## config.mk

```make
export PLATFORM = asap7
export DESIGN_NAME = wdt_rst_req_flat
export DESIGN_NICKNAME = d
export VERILOG_FILES = /design/src/rtl/wdt_pkg.sv /design/src/rtl/wdt_rst_req_if.sv /design/src/rtl/wdt_pulse_gen.sv /design/src/rtl/wdt_rst_req.sv /design/src/flat_wrapper.sv
export SDC_FILE = /design/constraint.sdc
export NUM_CORES = 1
export LEC_CHECK = 0
export BUFFER_PORTS_ARGS = -buffer_cell BUFx2_ASAP7_75t_R
export CAP_MARGIN = 20
export CORE_AREA = 1 1 18.3 15.1
export CORNER = WC
export DETAILED_ROUTE_END_ITERATION = 10
export DIE_AREA = 0 0 19.3 16.1
export GPL_ROUTABILITY_DRIVEN = 0
export GPL_TIMING_DRIVEN = 1
export PLACE_DENSITY = 0.62
export RECOVER_POWER = 100
export SLEW_MARGIN = 20
export SYNTH_ARGS = -nofsm -noshare
export SYNTH_HDL_FRONTEND = slang
export SYNTH_HIERARCHICAL = 1
export SYNTH_MINIMUM_KEEP_SIZE = 0
export SYNTH_SLANG_ARGS = --single-unit
```

## constraint.sdc

```tcl
# times in ps, capacitances in fF
create_clock -name clk -period 680 [get_ports clk]
set_input_delay 204 -clock clk [delete_from_list [all_inputs] [get_ports clk]]
set_output_delay 204 -clock clk [all_outputs]
set_load 2 [all_outputs]
```

## src/rtl/wdt_pkg.sv

```systemverilog
// Shared types and constants for the watchdog / software-reset requester.
package wdt_pkg;

    typedef enum logic [1:0] {
        ST_IDLE = 2'd0,
        ST_RUN  = 2'd1,
        ST_BARK = 2'd2,
        ST_REQ  = 2'd3
    } wdt_state_e;

    localparam logic [1:0] REG_CTRL  = 2'd0;
    localparam logic [1:0] REG_LOAD  = 2'd1;
    localparam logic [1:0] REG_CMD   = 2'd2;
    localparam logic [1:0] REG_COUNT = 2'd3;

    localparam int CTRL_EN       = 0;
    localparam int CTRL_IRQ_EN   = 1;
    localparam int CTRL_RST_EN   = 2;
    localparam int CTRL_BARK     = 8;
    localparam int CTRL_STATE_LO = 9;

    localparam logic [31:0] KICK_KEY_DEF = 32'h5A5A_0F0F;
    localparam logic [31:0] SRST_KEY_DEF = 32'hA5A5_F0F0;

    // CTRL readback: control bits plus bark flag and FSM state.
    function automatic logic [31:0] ctrl_word(input logic [2:0] ctrl,
                                              input logic bark,
                                              input wdt_state_e st);
        logic [31:0] w;
        w = '0;
        w[2:0] = ctrl;
        w[CTRL_BARK] = bark;
        w[CTRL_STATE_LO +: 2] = st;
        return w;
    endfunction

endpackage

```

## src/rtl/wdt_rst_req_if.sv

```systemverilog
// Peripheral register bus plus the watchdog's interrupt and reset-request outputs.
interface wdt_rst_req_if;
    logic        wr_en;
    logic        rd_en;
    logic [3:0]  addr;
    logic [31:0] wdata;
    logic [31:0] rdata;
    logic        wdt_irq;
    logic        soft_rst_en;

    modport master (
        output wr_en, rd_en, addr, wdata,
        input  rdata, wdt_irq, soft_rst_en
    );

    modport slave (
        input  wr_en, rd_en, addr, wdata,
        output rdata, wdt_irq, soft_rst_en
    );
endinterface

```

## src/rtl/wdt_pulse_gen.sv

```systemverilog
// Fixed-length pulse generator: a trigger starts a PULSE_LEN-cycle high level,
// after which done stays set until reset.
module wdt_pulse_gen #(
    parameter int PULSE_LEN = 4
) (
    input  logic clk,
    input  logic rst_n,
    input  logic trig_i,
    output logic pulse_o,
    output logic done_o
);
    localparam int CW = (PULSE_LEN > 1) ? $clog2(PULSE_LEN) : 1;
    localparam logic [CW-1:0] LAST = CW'(PULSE_LEN - 1);

    logic [CW-1:0] cnt_q;
    logic          pulse_q;
    logic          done_q;

    always_ff @(posedge clk or negedge rst_n) begin
        if (!rst_n) begin
            cnt_q   <= '0;
            pulse_q <= 1'b0;
            done_q  <= 1'b0;
        end else if (pulse_q) begin
            if (cnt_q == LAST) begin
                pulse_q <= 1'b0;
                done_q  <= 1'b1;
            end else begin
                cnt_q <= cnt_q + CW'(1);
            end
        end else if (trig_i) begin
            pulse_q <= 1'b1;
            cnt_q   <= '0;
        end
    end

    assign pulse_o = pulse_q;
    assign done_o  = done_q;
endmodule

```

## src/rtl/wdt_rst_req.sv

```systemverilog
// Watchdog with bark interrupt and bite reset request, plus keyed software reset,
// driving the reset controller's soft_rst_en input.
module wdt_rst_req
    import wdt_pkg::*;
#(
    parameter int          CNT_W     = 32,
    parameter int          PULSE_LEN = 4,
    parameter logic [31:0] KICK_KEY  = KICK_KEY_DEF,
    parameter logic [31:0] SRST_KEY  = SRST_KEY_DEF
) (
    input logic           clk,
    input logic           rst_n,
    wdt_rst_req_if.slave  bus
);
    logic [2:0]       ctrl_q, ctrl_d;
    logic [CNT_W-1:0] load_q, load_d;
    logic [CNT_W-1:0] cnt_q;
    wdt_state_e       state_q;
    logic             bark_q;
    logic             irq_q;
    logic [31:0]      rdata_q;

    logic [1:0] idx;
    logic       wr_ctrl, wr_load, wr_cmd;
    logic       kick, srst_wr, en_rise, en_clear, expired, active;
    logic       req_go;
    logic       pulse, pulse_done;
    logic       unused_addr;

    assign idx         = bus.addr[3:2];
    assign unused_addr = ^bus.addr[1:0];
    assign wr_ctrl     = bus.wr_en && (idx == REG_CTRL);
    assign wr_load     = bus.wr_en && (idx == REG_LOAD);
    assign wr_cmd      = bus.wr_en && (idx == REG_CMD);
    assign kick        = wr_cmd && (bus.wdata == KICK_KEY);
    assign srst_wr     = wr_cmd && (bus.wdata == SRST_KEY);
    assign en_rise     = wr_ctrl && bus.wdata[CTRL_EN] && !ctrl_q[CTRL_EN];
    assign en_clear    = wr_ctrl && !bus.wdata[CTRL_EN];
    assign expired     = (cnt_q == '0);
    assign active      = (state_q == ST_RUN) || (state_q == ST_BARK);

    always_comb begin
        ctrl_d = ctrl_q;
        load_d = load_q;
        if (wr_ctrl) ctrl_d = bus.wdata[2:0];
        if (wr_load) load_d = bus.wdata[CNT_W-1:0];
    end

    always_ff @(posedge clk or negedge rst_n) begin
        if (!rst_n) begin
            ctrl_q <= '0;
            load_q <= '1;
        end else begin
            ctrl_q <= ctrl_d;
            load_q <= load_d;
        end
    end

    // Entry into REQ is decoded here so the pulse starts on the same edge as the state change.
    always_comb begin
        req_go = srst_wr;
        if (active && !en_clear && !kick && expired && ctrl_q[CTRL_RST_EN] &&
            (state_q == ST_BARK || !ctrl_q[CTRL_IRQ_EN])) begin
            req_go = 1'b1;
        end
    end

    always_ff @(posedge clk or negedge rst_n) begin
        if (!rst_n) begin
            state_q <= ST_IDLE;
            cnt_q   <= '1;
            bark_q  <= 1'b0;
            irq_q   <= 1'b0;
        end else if (srst_wr) begin
            state_q <= ST_REQ;
        end else begin
            unique case (state_q)
                ST_IDLE: begin
                    if (kick) begin
                        cnt_q  <= load_q;
                        bark_q <= 1'b0;
                        irq_q  <= 1'b0;
                    end
                    if (en_rise) begin
                        cnt_q   <= load_q;
                        state_q <= ST_RUN;
                    end
                end
                ST_RUN, ST_BARK: begin
                    if (en_clear) begin
                        state_q <= ST_IDLE;
                        irq_q   <= 1'b0;
                    end else if (kick) begin
                        state_q <= ST_RUN;
                        cnt_q   <= load_q;
                        bark_q  <= 1'b0;
                        irq_q   <= 1'b0;
                    end else if (!expired) begin
                        cnt_q <= cnt_q - CNT_W'(1);
                    end else if (state_q == ST_RUN) begin
                        if (ctrl_q[CTRL_IRQ_EN]) begin
                            state_q <= ST_BARK;
                            bark_q  <= 1'b1;
                            irq_q   <= 1'b1;
                            cnt_q   <= load_q;
                        end else if (ctrl_q[CTRL_RST_EN]) begin
                            state_q <= ST_REQ;
                        end else begin
                            bark_q <= 1'b1;
                            cnt_q  <= load_q;
                        end
                    end else if (ctrl_q[CTRL_RST_EN]) begin
                        state_q <= ST_REQ;
                    end
                end
                default: ;
            endcase
        end
    end

    // One pulse per reset cycle: later SRST writes while in REQ are absorbed.
    wdt_pulse_gen #(.PULSE_LEN(PULSE_LEN)) u_pulse (
        .clk     (clk),
        .rst_n   (rst_n),
        .trig_i  (req_go && !pulse && !pulse_done),
        .pulse_o (pulse),
        .done_o  (pulse_done)
    );

    always_ff @(posedge clk or negedge rst_n) begin
        if (!rst_n) begin
            rdata_q <= '0;
        end else if (bus.rd_en && !bus.wr_en) begin
            unique case (idx)
                REG_CTRL:  rdata_q <= ctrl_word(ctrl_q, bark_q, state_q);
                REG_LOAD:  rdata_q <= 32'(load_q);
                REG_CMD:   rdata_q <= '0;
                REG_COUNT: rdata_q <= 32'(cnt_q);
            endcase
        end else begin
            rdata_q <= '0;
        end
    end

    assign bus.rdata       = rdata_q;
    assign bus.wdt_irq     = irq_q;
    assign bus.soft_rst_en = pulse;
endmodule

```

## src/flat_wrapper.sv

```systemverilog
// flat-port wrapper written by rule: the top's interface ports become plain ports
module wdt_rst_req_flat import wdt_pkg::*;
#(
    parameter int          CNT_W     = 32,
    parameter int          PULSE_LEN = 4,
    parameter logic [31:0] KICK_KEY  = KICK_KEY_DEF,
    parameter logic [31:0] SRST_KEY  = SRST_KEY_DEF
)
  (clk, rst_n, bus_wr_en, bus_rd_en, bus_addr, bus_wdata, bus_rdata, bus_wdt_irq, bus_soft_rst_en);
  wdt_rst_req_if bus_i ();
  input logic clk;
  input logic rst_n;
  input wire logic [$bits(bus_i.wr_en)-1:0] bus_wr_en;
  input wire logic [$bits(bus_i.rd_en)-1:0] bus_rd_en;
  input wire logic [$bits(bus_i.addr)-1:0] bus_addr;
  input wire logic [$bits(bus_i.wdata)-1:0] bus_wdata;
  output wire logic [$bits(bus_i.rdata)-1:0] bus_rdata;
  output wire logic [$bits(bus_i.wdt_irq)-1:0] bus_wdt_irq;
  output wire logic [$bits(bus_i.soft_rst_en)-1:0] bus_soft_rst_en;
  assign bus_i.wr_en = bus_wr_en;
  assign bus_i.rd_en = bus_rd_en;
  assign bus_i.addr = bus_addr;
  assign bus_i.wdata = bus_wdata;
  assign bus_rdata = bus_i.rdata;
  assign bus_wdt_irq = bus_i.wdt_irq;
  assign bus_soft_rst_en = bus_i.soft_rst_en;
  wdt_rst_req #(.CNT_W(CNT_W), .PULSE_LEN(PULSE_LEN), .KICK_KEY(KICK_KEY), .SRST_KEY(SRST_KEY)) u_core (.clk(clk), .rst_n(rst_n), .bus(bus_i));
endmodule
```

==> results.sh, run 1 <==
export IMPL_fmax_ghz=1.57
export IMPL_holdBufCountCts=0
export IMPL_clk_path_buf_depth=2
export IMPL_syn_area_per_cell_um2=0.135
export IMPL_yosysSeqAreaShare_pct=46.5
export IMPL_setup_viol=0
export IMPL_die_w_um=19.3
export IMPL_io_buffers=71
export IMPL_cp_arrival_ps=702
export IMPL_finalHoldViolations=0
export IMPL_critPathRequiredTime_ps=746
export IMPL_numCtsBuffers=9
export IMPL_core_area_um2=237
export IMPL_die_h_um=16.1
export IMPL_ys_ff_latch=107
export IMPL_first_iter_violations=159
export IMPL_cts_setup_buffers=0
export IMPL_drt_total_wl_um=1850
export IMPL_violations="max-slew violations"
export IMPL_worst_clock_skew_ps=8.36
export IMPL_grt_pass1_vias=5478
export IMPL_drtPass1Iterations=4
export IMPL_grt_max_degree=54
export IMPL_slew_viol_final=54
export IMPL_fin_crit_sh_pct=93.4
export IMPL_ios=74
export IMPL_initial_utilization_pct=36.8
export IMPL_ir_worst_vdd_v=0.000883
export IMPL_grt_pass1_wl_um=2860
export IMPL_ys_types=33
export IMPL_powerDensity_nw_per_um2=2560
export IMPL_drv_cap=0
export IMPL_timing_hold_ws_ps=80.7
export IMPL_fp_dieArea_um2=311
export IMPL_synth_main_ff_cell="DFFASRHQNx1"
export IMPL_drc=0
export IMPL_routedWlPerCell_um=1.96
export IMPL_hpwl_um=1400
export IMPL_layout_cells_non_filler=939
export IMPL_cts_tree="built"
export IMPL_via_per_inst=6.66
export IMPL_crit_type="reg -> reg"
export IMPL_layout_drive_gt1_share_pct=28.2
export IMPL_rsz0062_at_grt="no"
export IMPL_crit_fanout=19
export IMPL_post_cts_resized=0
export IMPL_nets=873
export IMPL_startpoint_type="flop"
export IMPL_setup_tns_ps=0
export IMPL_ant_nets=0
export IMPL_min_path_type="reg -> reg"
export IMPL_path_clk_slew_ps=46
export IMPL_syn_inst=648
export IMPL_htree_levels=3
export IMPL_relSlewSlack_pct=-27.7
export IMPL_min_period_ps=635
export IMPL_synthArstFlopShare_pct=100
export IMPL_cpMaxStageDelayCell="DFFASRHQNx1"
export IMPL_route_vias_total=6255
export IMPL_gr_total_overflow=0
export IMPL_clock_sinks=107
export IMPL_antenna_cells=0
export IMPL_yosysWarningCount=34
export IMPL_syn_area_um2=87.2
export IMPL_worst_pin_slew_ps=409
export IMPL_endpoint_kind="flop"
export IMPL_root_buffer="BUFx4"
export IMPL_row_count=51
export IMPL_syn_to_final_growth_pct=16.8
export IMPL_crit_path_max_incr_delay_ps=118
export IMPL_clk_latency_ps=98
export IMPL_outcome="complete, but fails checks"
export IMPL_cp_cell_sequence="AND3x1, AND4x1, AND4x2, NAND2x1, OA21x2, BUFx6f, BUFx2, AO21x1, OAI21x1"
export IMPL_p_leak_nw=1070
export IMPL_grt_use_total_pct=7.28
export IMPL_dpl_cell_count=924
-- worst max-delay path, delay by kind of cell (launching register included) --
family | cells | cell delay, ps
AO/OA/AOI/OAI | 3 | 111
flip-flops | 1 | 118
buffers and inverters | 2 | 80
AND/OR/NAND/NOR | 4 | 289
-- path summary, 6_finish.rpt --
kind | from | to | slack [ps] | cells after the start
hold reg to reg | u_core/u_pulse/done_o$_DFFE_PN0P_ | u_core/u_pulse/done_o$_DFFE_PN0P_ | 81 | 1
min in group asynchronous | rst_n | u_core/u_pulse/done_o$_DFFE_PN0P_ | 178 | 1
setup / recovery | u_core/cnt_q[1]$_DFFE_PN1P_ | u_core/cnt_q[26]$_DFFE_PN1P_ | 45 | 9
setup reg to reg | u_core/cnt_q[1]$_DFFE_PN1P_ | u_core/cnt_q[26]$_DFFE_PN1P_ | 45 | 9
max in group asynchronous | rst_n | u_core/cnt_q[23]$_DFFE_PN1P_ | 205 | 2
hold / removal | u_core/u_pulse/done_o$_DFFE_PN0P_ | u_core/u_pulse/done_o$_DFFE_PN0P_ | 81 | 1
-- routing by layer --
metal / routed length [µm] / vias up / global-route usage (%)
M7: 0 / - / 0
M6: 0 / 0 / 0
M4: 164 / 45 / 1.80
M2: 836 / 3436 / 19.7
M3: 797 / 352 / 12.6
M1: - / 2422 / -
M5: 46 / 0 / 2.00
-- placed cells by master (no fill, tap or decap), drive strengths merged --
master	n
AND5	5
AND4	23
AOI211	2
AOI21	11
OA211	43
AND3	23
OAI22	7
NOR2	51
MAJ	1
OR3	10
BUF	142
OAI21	12
AO22	1
AOI22	1
AND2	16
NAND2	46
AO32	5
AO21	88
OA21	18
TIEHI	107
OR2	7
OA22	1
INV	98
DFFASRHQN	107
XOR2	1
OR4	11
-- cells in the mapped netlist (3+ instances only) --
cell type	number	area share (%)
AND3x1	22	2.2
NAND2x1	44	4.4
OA21x2	18	2.1
AOI21x1	11	1.5
BUFx4f	3	0.40
DFFASRHQNx1	107	46
OAI22x1	7	1.2
AND4x1	22	2.6
OAI21x1	12	1.6
INVx1	95	4.8
BUFx6f	4	0.67
OR3x1	10	1.0
AO21x1	88	8.8
AND2x2	16	1.6
NOR2x1	51	5.1
OA211x2	43	5.7
AO32x1	5	0.67
BUFx2	48	4.0
AND5x1	5	0.67
OR4x1	11	1.3
OR2x2	7	0.70
BUFx3	5	0.50
-- power breakdown --
part           leakage (nW)  internal, mW  switching (mW)
Clock                  33.1        0.0375          0.0469
Sequential              245         0.117          0.0106
Combinational           793        0.0227          0.0257
Total                  1070         0.177          0.0831
-- per-stage QoR --
step                setup slack [ps]  cell area, µm²  total power, mW  utilization (%)
CTS                             69.0             102            0.262             43.2
detailed placement             -40.0             101            0.180             42.4
floorplan                       7.16            91.8            0.164                -
finish                          44.6             102            0.261             43.0
global placement               -36.3             100            0.179             42.2
global route                    33.1             102            0.270             43.0
-- area by class of cell --
cell class,instances,area (µm²)
clock inverters,2,0.190
inverters,96,4.26
clock buffers,13,1.68
well taps,102,2.97
tie cells,107,4.68
fillers,1243,135
repair buffers,129,10.1
flip-flops and latches,107,40.6
multi-input cells,383,37.4
-- logic make-up (layout without fill, tap and decap cells) --
group           after synthesis  in the layout  synth area share [%]
flops                       107            107                  46.5
xor+xnor                      1              1                 0.184
other cells                   2            107                 0.100
simple gates                192            192                  20.2
compound gates              189            189                  22.5
buf+inv                     156            240                  10.4
fa+ha+maj                     1              1                 0.150
-- flip-flops by register name, summed over array words and instances (netlist names) --
name,cells
u_core/u_pulse/cnt_q,2
u_core/u_pulse/done_o,1
u_core/state_q,2
u_core/bus.wdt_irq,1
u_core/cnt_q,32
u_core/u_pulse/pulse_o,1
u_core/load_q,32
u_core/bus.rdata,32
u_core/bark_q,1
u_core/ctrl_q,3
No activity file was read; power rests on OpenSTA's default activity.
==> run 2, diff against run 1 <==
PLACE_DENSITY = 0.63   (was 0.62)
==> run 2 against run 1 <==
The run still ends with max-slew violations unresolved. Critical path depth unchanged. Core utilization unchanged. Sequential share of layout area unchanged. Non-clock buffer count down 1. First-iteration DRC count up 21%. Via count up 2.8%. Maximum frequency up 0.35%. Register-to-register slack better by 2 ps. Die area unchanged. Largest cell class unchanged.
==> results.sh, run 2 (same netlist as run 1, synthesis figures left out) <==
export IMPL_outcome="complete, but fails checks"
export IMPL_violations="max-slew violations"
export IMPL_crit_type="reg -> reg"
export IMPL_finalHoldViolations=0
export IMPL_total_power_mw=0.259
export IMPL_row_count=51
export IMPL_slew_viol_final=55
export IMPL_grt_pass1_vias=5496
export IMPL_cp_top_family="simple AND/OR/NAND/NOR gates"
export IMPL_n_fill_cell=1297
export IMPL_io_buffers=71
export IMPL_min_path_type="reg -> reg"
export IMPL_layout_common_cells="BUFx2, DFFASRHQNx1, TIEHIx1, INVx1, AO21x1"
export IMPL_hpwl_um=1410
export IMPL_worstHoldPathCells=1
export IMPL_clk_latency_ps=102
export IMPL_cp_num_cells=9
export IMPL_fp_dieArea_um2=311
export IMPL_startpoint_type="flop"
export IMPL_worst_clock_skew_ps=10.2
export IMPL_layout_drive_gt1_share_pct=28.1
export IMPL_powerDensity_nw_per_um2=2540
export IMPL_gr_total_overflow=0
export IMPL_path_buf_inv=1
export IMPL_multiInputGateArea_um2=37.4
export IMPL_root_buffer="BUFx4"
export IMPL_critPathRequiredTime_ps=753
export IMPL_first_iter_violations=192
export IMPL_grt_use_total_pct=7.44
export IMPL_ios=74
export IMPL_layout_cells_non_filler=939
export IMPL_ant_nets=0
export IMPL_relSlewSlack_pct=-38.7
export IMPL_drt_total_wl_um=1870
export IMPL_die_h_um=16.1
export IMPL_path_clk_slew_ps=48
export IMPL_min_period_ps=633
export IMPL_ir_worst_vdd_v=0.000939
export IMPL_dpl_cell_count=923
export IMPL_cp_cell_sequence="AND3x1, AND4x1, AND4x2, NAND2x1, AND2x2, BUFx2, OAI21x1, OA211x2, AO21x1"
export IMPL_numCtsBuffers=9
export IMPL_crit_fanout=9
export IMPL_cts_setup_buffers=0
export IMPL_rsz0062_at_grt="no"
export IMPL_cp_arrival_ps=706
export IMPL_finalWorstSetupSlack_ps=46.8
export IMPL_cpMaxStageDelayCell="DFFASRHQNx1"
export IMPL_clk_path_buf_depth=2
export IMPL_die_w_um=19.3
export IMPL_fmax_ghz=1.58
export IMPL_clock_sinks=107
export IMPL_core_area_um2=237
export IMPL_grt_pass1_wl_um=2920
export IMPL_drtPass1Iterations=4
export IMPL_finish_instance_area_um2=102
export IMPL_p_leak_nw=1070
export IMPL_routedWlPerCell_um=1.99
export IMPL_r2r_start="u_core/cnt_q[0]$_DFFE_PN1P_"
export IMPL_nets=872
export IMPL_endpoint_kind="flop"
export IMPL_worst_pin_slew_ps=444
export IMPL_rr_worst_depth=9
export IMPL_grt_max_degree=55
export IMPL_via_per_inst=6.85
export IMPL_post_cts_resized=0
export IMPL_route_vias_total=6430
export IMPL_holdBufCountCts=0
export IMPL_initial_utilization_pct=36.8
export IMPL_final_common_cell="BUFx2"
export IMPL_antenna_cells=0
export IMPL_drc=0
export IMPL_crit_start="u_core/cnt_q[0]$_DFFE_PN1P_"
export IMPL_post_place_ws_ps=-36.7
export IMPL_hold_start="u_core/u_pulse/done_o$_DFFE_PN0P_"
export IMPL_setup_viol=0
export IMPL_drv_cap=0
export IMPL_seq_area_um2=40.6
export IMPL_htree_levels=3
export IMPL_crit_path_max_incr_delay_ps=125
export IMPL_placed_cell_area_um2=100
export IMPL_syn_to_final_growth_pct=16.8
export IMPL_cts_tree="built"
export IMPL_fin_crit_sh_pct=93.1
## run 2: through the flow
stage	TNS (ps)	hold slack, ps	utilization (%)
detailed placement	-688	84.1	42.3
global placement	-688	81.6	42.3
floorplan	0	78.0	-
global route	0	86.1	43.0
finish	0	81.6	43.0
CTS	0	84.1	43.2
## run 2: layout make-up
cell class / count / share of cell area (%)
clock buffers: 11 / 1.27
tie cells: 107 / 4.59
well taps: 102 / 2.92
repair buffers: 128 / 9.79
inverters: 96 / 4.16
flip-flops and latches: 107 / 39.8
clock inverters: 5 / 0.730
multi-input cells: 383 / 36.7
## run 2: final timing paths
kind                       slack (ps)                                   to
setup / recovery                   47         u_core/cnt_q[22]$_DFFE_PN1P_
hold / removal                     82    u_core/u_pulse/done_o$_DFFE_PN0P_
setup reg to reg                   47         u_core/cnt_q[22]$_DFFE_PN1P_
hold reg to reg                    82    u_core/u_pulse/done_o$_DFFE_PN0P_
max in group asynchronous         176          u_core/cnt_q[6]$_DFFE_PN1P_
min in group asynchronous         179  u_core/u_pulse/cnt_q[1]$_DFFE_PN0P_
## run 2: routing by layer
layer  up-vias  GRT usage, %  wire length (µm)
M7           -             0                 0
M6           0             0                 0
M5           0          1.34                32
M4          36          2.72               201
M3         395          12.7               814
M2        3578          20.1               823
M1        2421             -                 -
## run 2: report_power, final
part	internal (mW)	switching (mW)	leakage, nW
sequential	0.117	0.0109	245
clock	0.0316	0.0508	31.5
combinational	0.0224	0.0256	794
total	0.171	0.0873	1070
==> run 3, diff against run 2 <==
CORE_AREA = 1 1 15.5 12.8   (was 1 1 18.3 15.1)
DIE_AREA = 0 0 16.5 13.8   (was 0 0 19.3 16.1)
PLACE_DENSITY = 0.82   (was 0.63)
==> run 3 against run 2 <==
The run still ends with max-slew violations unresolved. Non-clock buffer count decreased by 9. Count of clock-buffer cells in the layout increased by 1. Global-route usage increased by 2.2 points. Combinational power decreased by 1%. Sequential power about the same. Clock power decreased by 1%. Largest cell class unchanged.
==> results.sh, run 3 (same netlist as run 1, synthesis figures left out) <==
export IMPL_internal_power_mw=0.171
export IMPL_io_buffers=71
export IMPL_final_common_cell="BUFx2"
export IMPL_seq_area_um2=40.6
export IMPL_die_h_um=13.8
export IMPL_hold_start="u_core/u_pulse/done_o$_DFFE_PN0P_"
export IMPL_first_iter_violations=174
export IMPL_post_place_ws_ps=-34.5
export IMPL_path_clk_slew_ps=46
export IMPL_critPathRequiredTime_ps=752
export IMPL_nets=863
export IMPL_total_power_mw=0.258
export IMPL_r2r_start="u_core/cnt_q[8]$_DFFE_PN1P_"
export IMPL_drc=0
export IMPL_pwr_share_seq_pct=49.6
export IMPL_initial_utilization_pct=51.9
export IMPL_post_cts_resized=0
export IMPL_slew_viol_final=54
export IMPL_fmax_ghz=1.61
export IMPL_clk_path_buf_depth=2
export IMPL_route_vias_total=6410
export IMPL_powerDensity_nw_per_um2=2560
export IMPL_rr_worst_depth=9
export IMPL_root_buffer="BUFx4"
export IMPL_ir_worst_vdd_v=0.00145
export IMPL_whs_endpoint="u_core/u_pulse/done_o$_DFFE_PN0P_"
export IMPL_cp_arrival_ps=693
export IMPL_endpoint_kind="flop"
export IMPL_multiInputGateArea_um2=37.4
export IMPL_setup_viol=0
export IMPL_p_leak_nw=1050
export IMPL_ios=74
export IMPL_n_fill_cell=896
export IMPL_cts_setup_buffers=0
export IMPL_worstReg2RegEnd="u_core/cnt_q[19]$_DFFE_PN1P_"
export IMPL_finalHoldViolations=0
export IMPL_via_per_inst=7.01
export IMPL_rsz0062_at_grt="no"
export IMPL_crit_fanout=16
export IMPL_fp_dieArea_um2=228
export IMPL_worst_clock_skew_ps=7.47
export IMPL_p_sw_mw=0.0853
export IMPL_antenna_cells=0
export IMPL_grt_pass1_vias=5592
export IMPL_drv_cap=0
export IMPL_relSlewSlack_pct=-43.1
export IMPL_row_count=43
export IMPL_die_w_um=16.5
export IMPL_core_area_um2=168
export IMPL_holdBufCountCts=0
export IMPL_layout_drive_gt1_share_pct=27.2
export IMPL_grt_max_degree=54
export IMPL_clk_latency_ps=99
export IMPL_violations="max-slew violations"
export IMPL_cts_tree="built"
export IMPL_grt_use_total_pct=9.60
export IMPL_crit_type="reg -> reg"
export IMPL_outcome="complete, but fails checks"
export IMPL_routedWlPerCell_um=1.91
export IMPL_clock_sinks=107
export IMPL_regToRegSetupSlack_ps=60
export IMPL_min_period_ps=620
export IMPL_startpoint_type="flop"
export IMPL_worst_pin_slew_ps=458
export IMPL_hpwl_um=1320
export IMPL_comb_power_share_pct=18.8
export IMPL_clock_power_share_pct=31.6
export IMPL_drtPass1Iterations=4
export IMPL_syn_to_final_growth_pct=15.1
export IMPL_gr_total_overflow=0
export IMPL_ant_nets=0
export IMPL_finalWorstSetupSlack_ps=59.6
export IMPL_numCtsBuffers=9
export IMPL_swShare_pct=33.1
export IMPL_htree_levels=3
export IMPL_worstHoldPathCells=1
export IMPL_min_path_type="reg -> reg"
export IMPL_setup_tns_ps=0
export IMPL_fin_crit_sh_pct=91.2
export IMPL_drt_total_wl_um=1750
export IMPL_grt_pass1_wl_um=2800
export IMPL_layout_common_cells="BUFx2, DFFASRHQNx1, TIEHIx1, INVx1, AO21x1"
-- run 3: power by group through the flow --
| stage | Sequential (mW) | Combinational [mW] | Clock [mW] |
|---|---|---|---|
| 6_report | 0.128 | 0.0483 | 0.0814 |
| 5_1_grt | 0.128 | 0.0513 | 0.0855 |
| 4_1_cts | 0.127 | 0.0482 | 0.0810 |
| 3_5_place_dp | 0.131 | 0.0480 | 0 |
| 3_3_place_gp | 0.131 | 0.0474 | 0 |
| 2_1_floorplan | 0.128 | 0.0361 | 0 |
-- run 3: per-stage QoR --
stage | hold WS (ps) | utilization [%] | std cells | area, µm²
2_1_floorplan | 78.0 | - | 753 | 91.8
5_1_grt | 86.0 | 59.8 | 914 | 100
3_3_place_gp | 80.5 | 58.9 | 896 | 99.0
3_5_place_dp | 81.1 | 58.9 | 896 | 99.0
6_report | 80.2 | 59.8 | 914 | 100
4_1_cts | 80.5 | 60.0 | 912 | 101
-- run 3: worst max path at each step --
stage / start / end / slack, ps / cells after the start
final: u_core/cnt_q[8]$_DFFE_PN1P_ / u_core/cnt_q[19]$_DFFE_PN1P_ / 60 / 9
after global routing: u_core/cnt_q[8]$_DFFE_PN1P_ / u_core/cnt_q[19]$_DFFE_PN1P_ / 41 / 9
after CTS: bus_wdata[31] / u_core/cnt_q[17]$_DFFE_PN1P_ / 74 / 11
after detailed placement: bus_wdata[31] / u_core/cnt_q[17]$_DFFE_PN1P_ / -35 / 11
after global placement: bus_wdata[31] / u_core/cnt_q[7]$_DFFE_PN1P_ / -31 / 10
after floorplan: bus_wdata[31] / u_core/cnt_q[24]$_DFFE_PN1P_ / 7 / 9
-- run 3: critical path, stage by stage (launching register included) --
cell and delay [ps]:
DFFASRHQNx1 117, AND4x1 76, AND4x1 72, AND4x1 87, NAND2x2 45, NAND2x1 41, BUFx6f 45, BUFx2 44
AO21x1 32, AO21x1 28
-- run 3: final cells by class --
class	count	share of cell area, %
clock inverters	4	0.377
multi-input cells	383	37.2
tie cells	107	4.66
repair buffers	119	9.23
flip-flops and latches	107	40.4
inverters	96	4.22
well taps	86	2.50
clock buffers	12	1.39
-- run 3: metal layers --
| layer | global-route usage, % | wire length (µm) | up-vias |
|---|---|---|---|
| M6 | 0 | 0 | 0 |
| M3 | 17.2 | 799 | 504 |
| M4 | 3.26 | 250 | 51 |
| M5 | 2.56 | 42 | 2 |
| M1 | - | - | 2403 |
| M7 | 0 | 0 | - |
| M2 | 24.8 | 653 | 3450 |
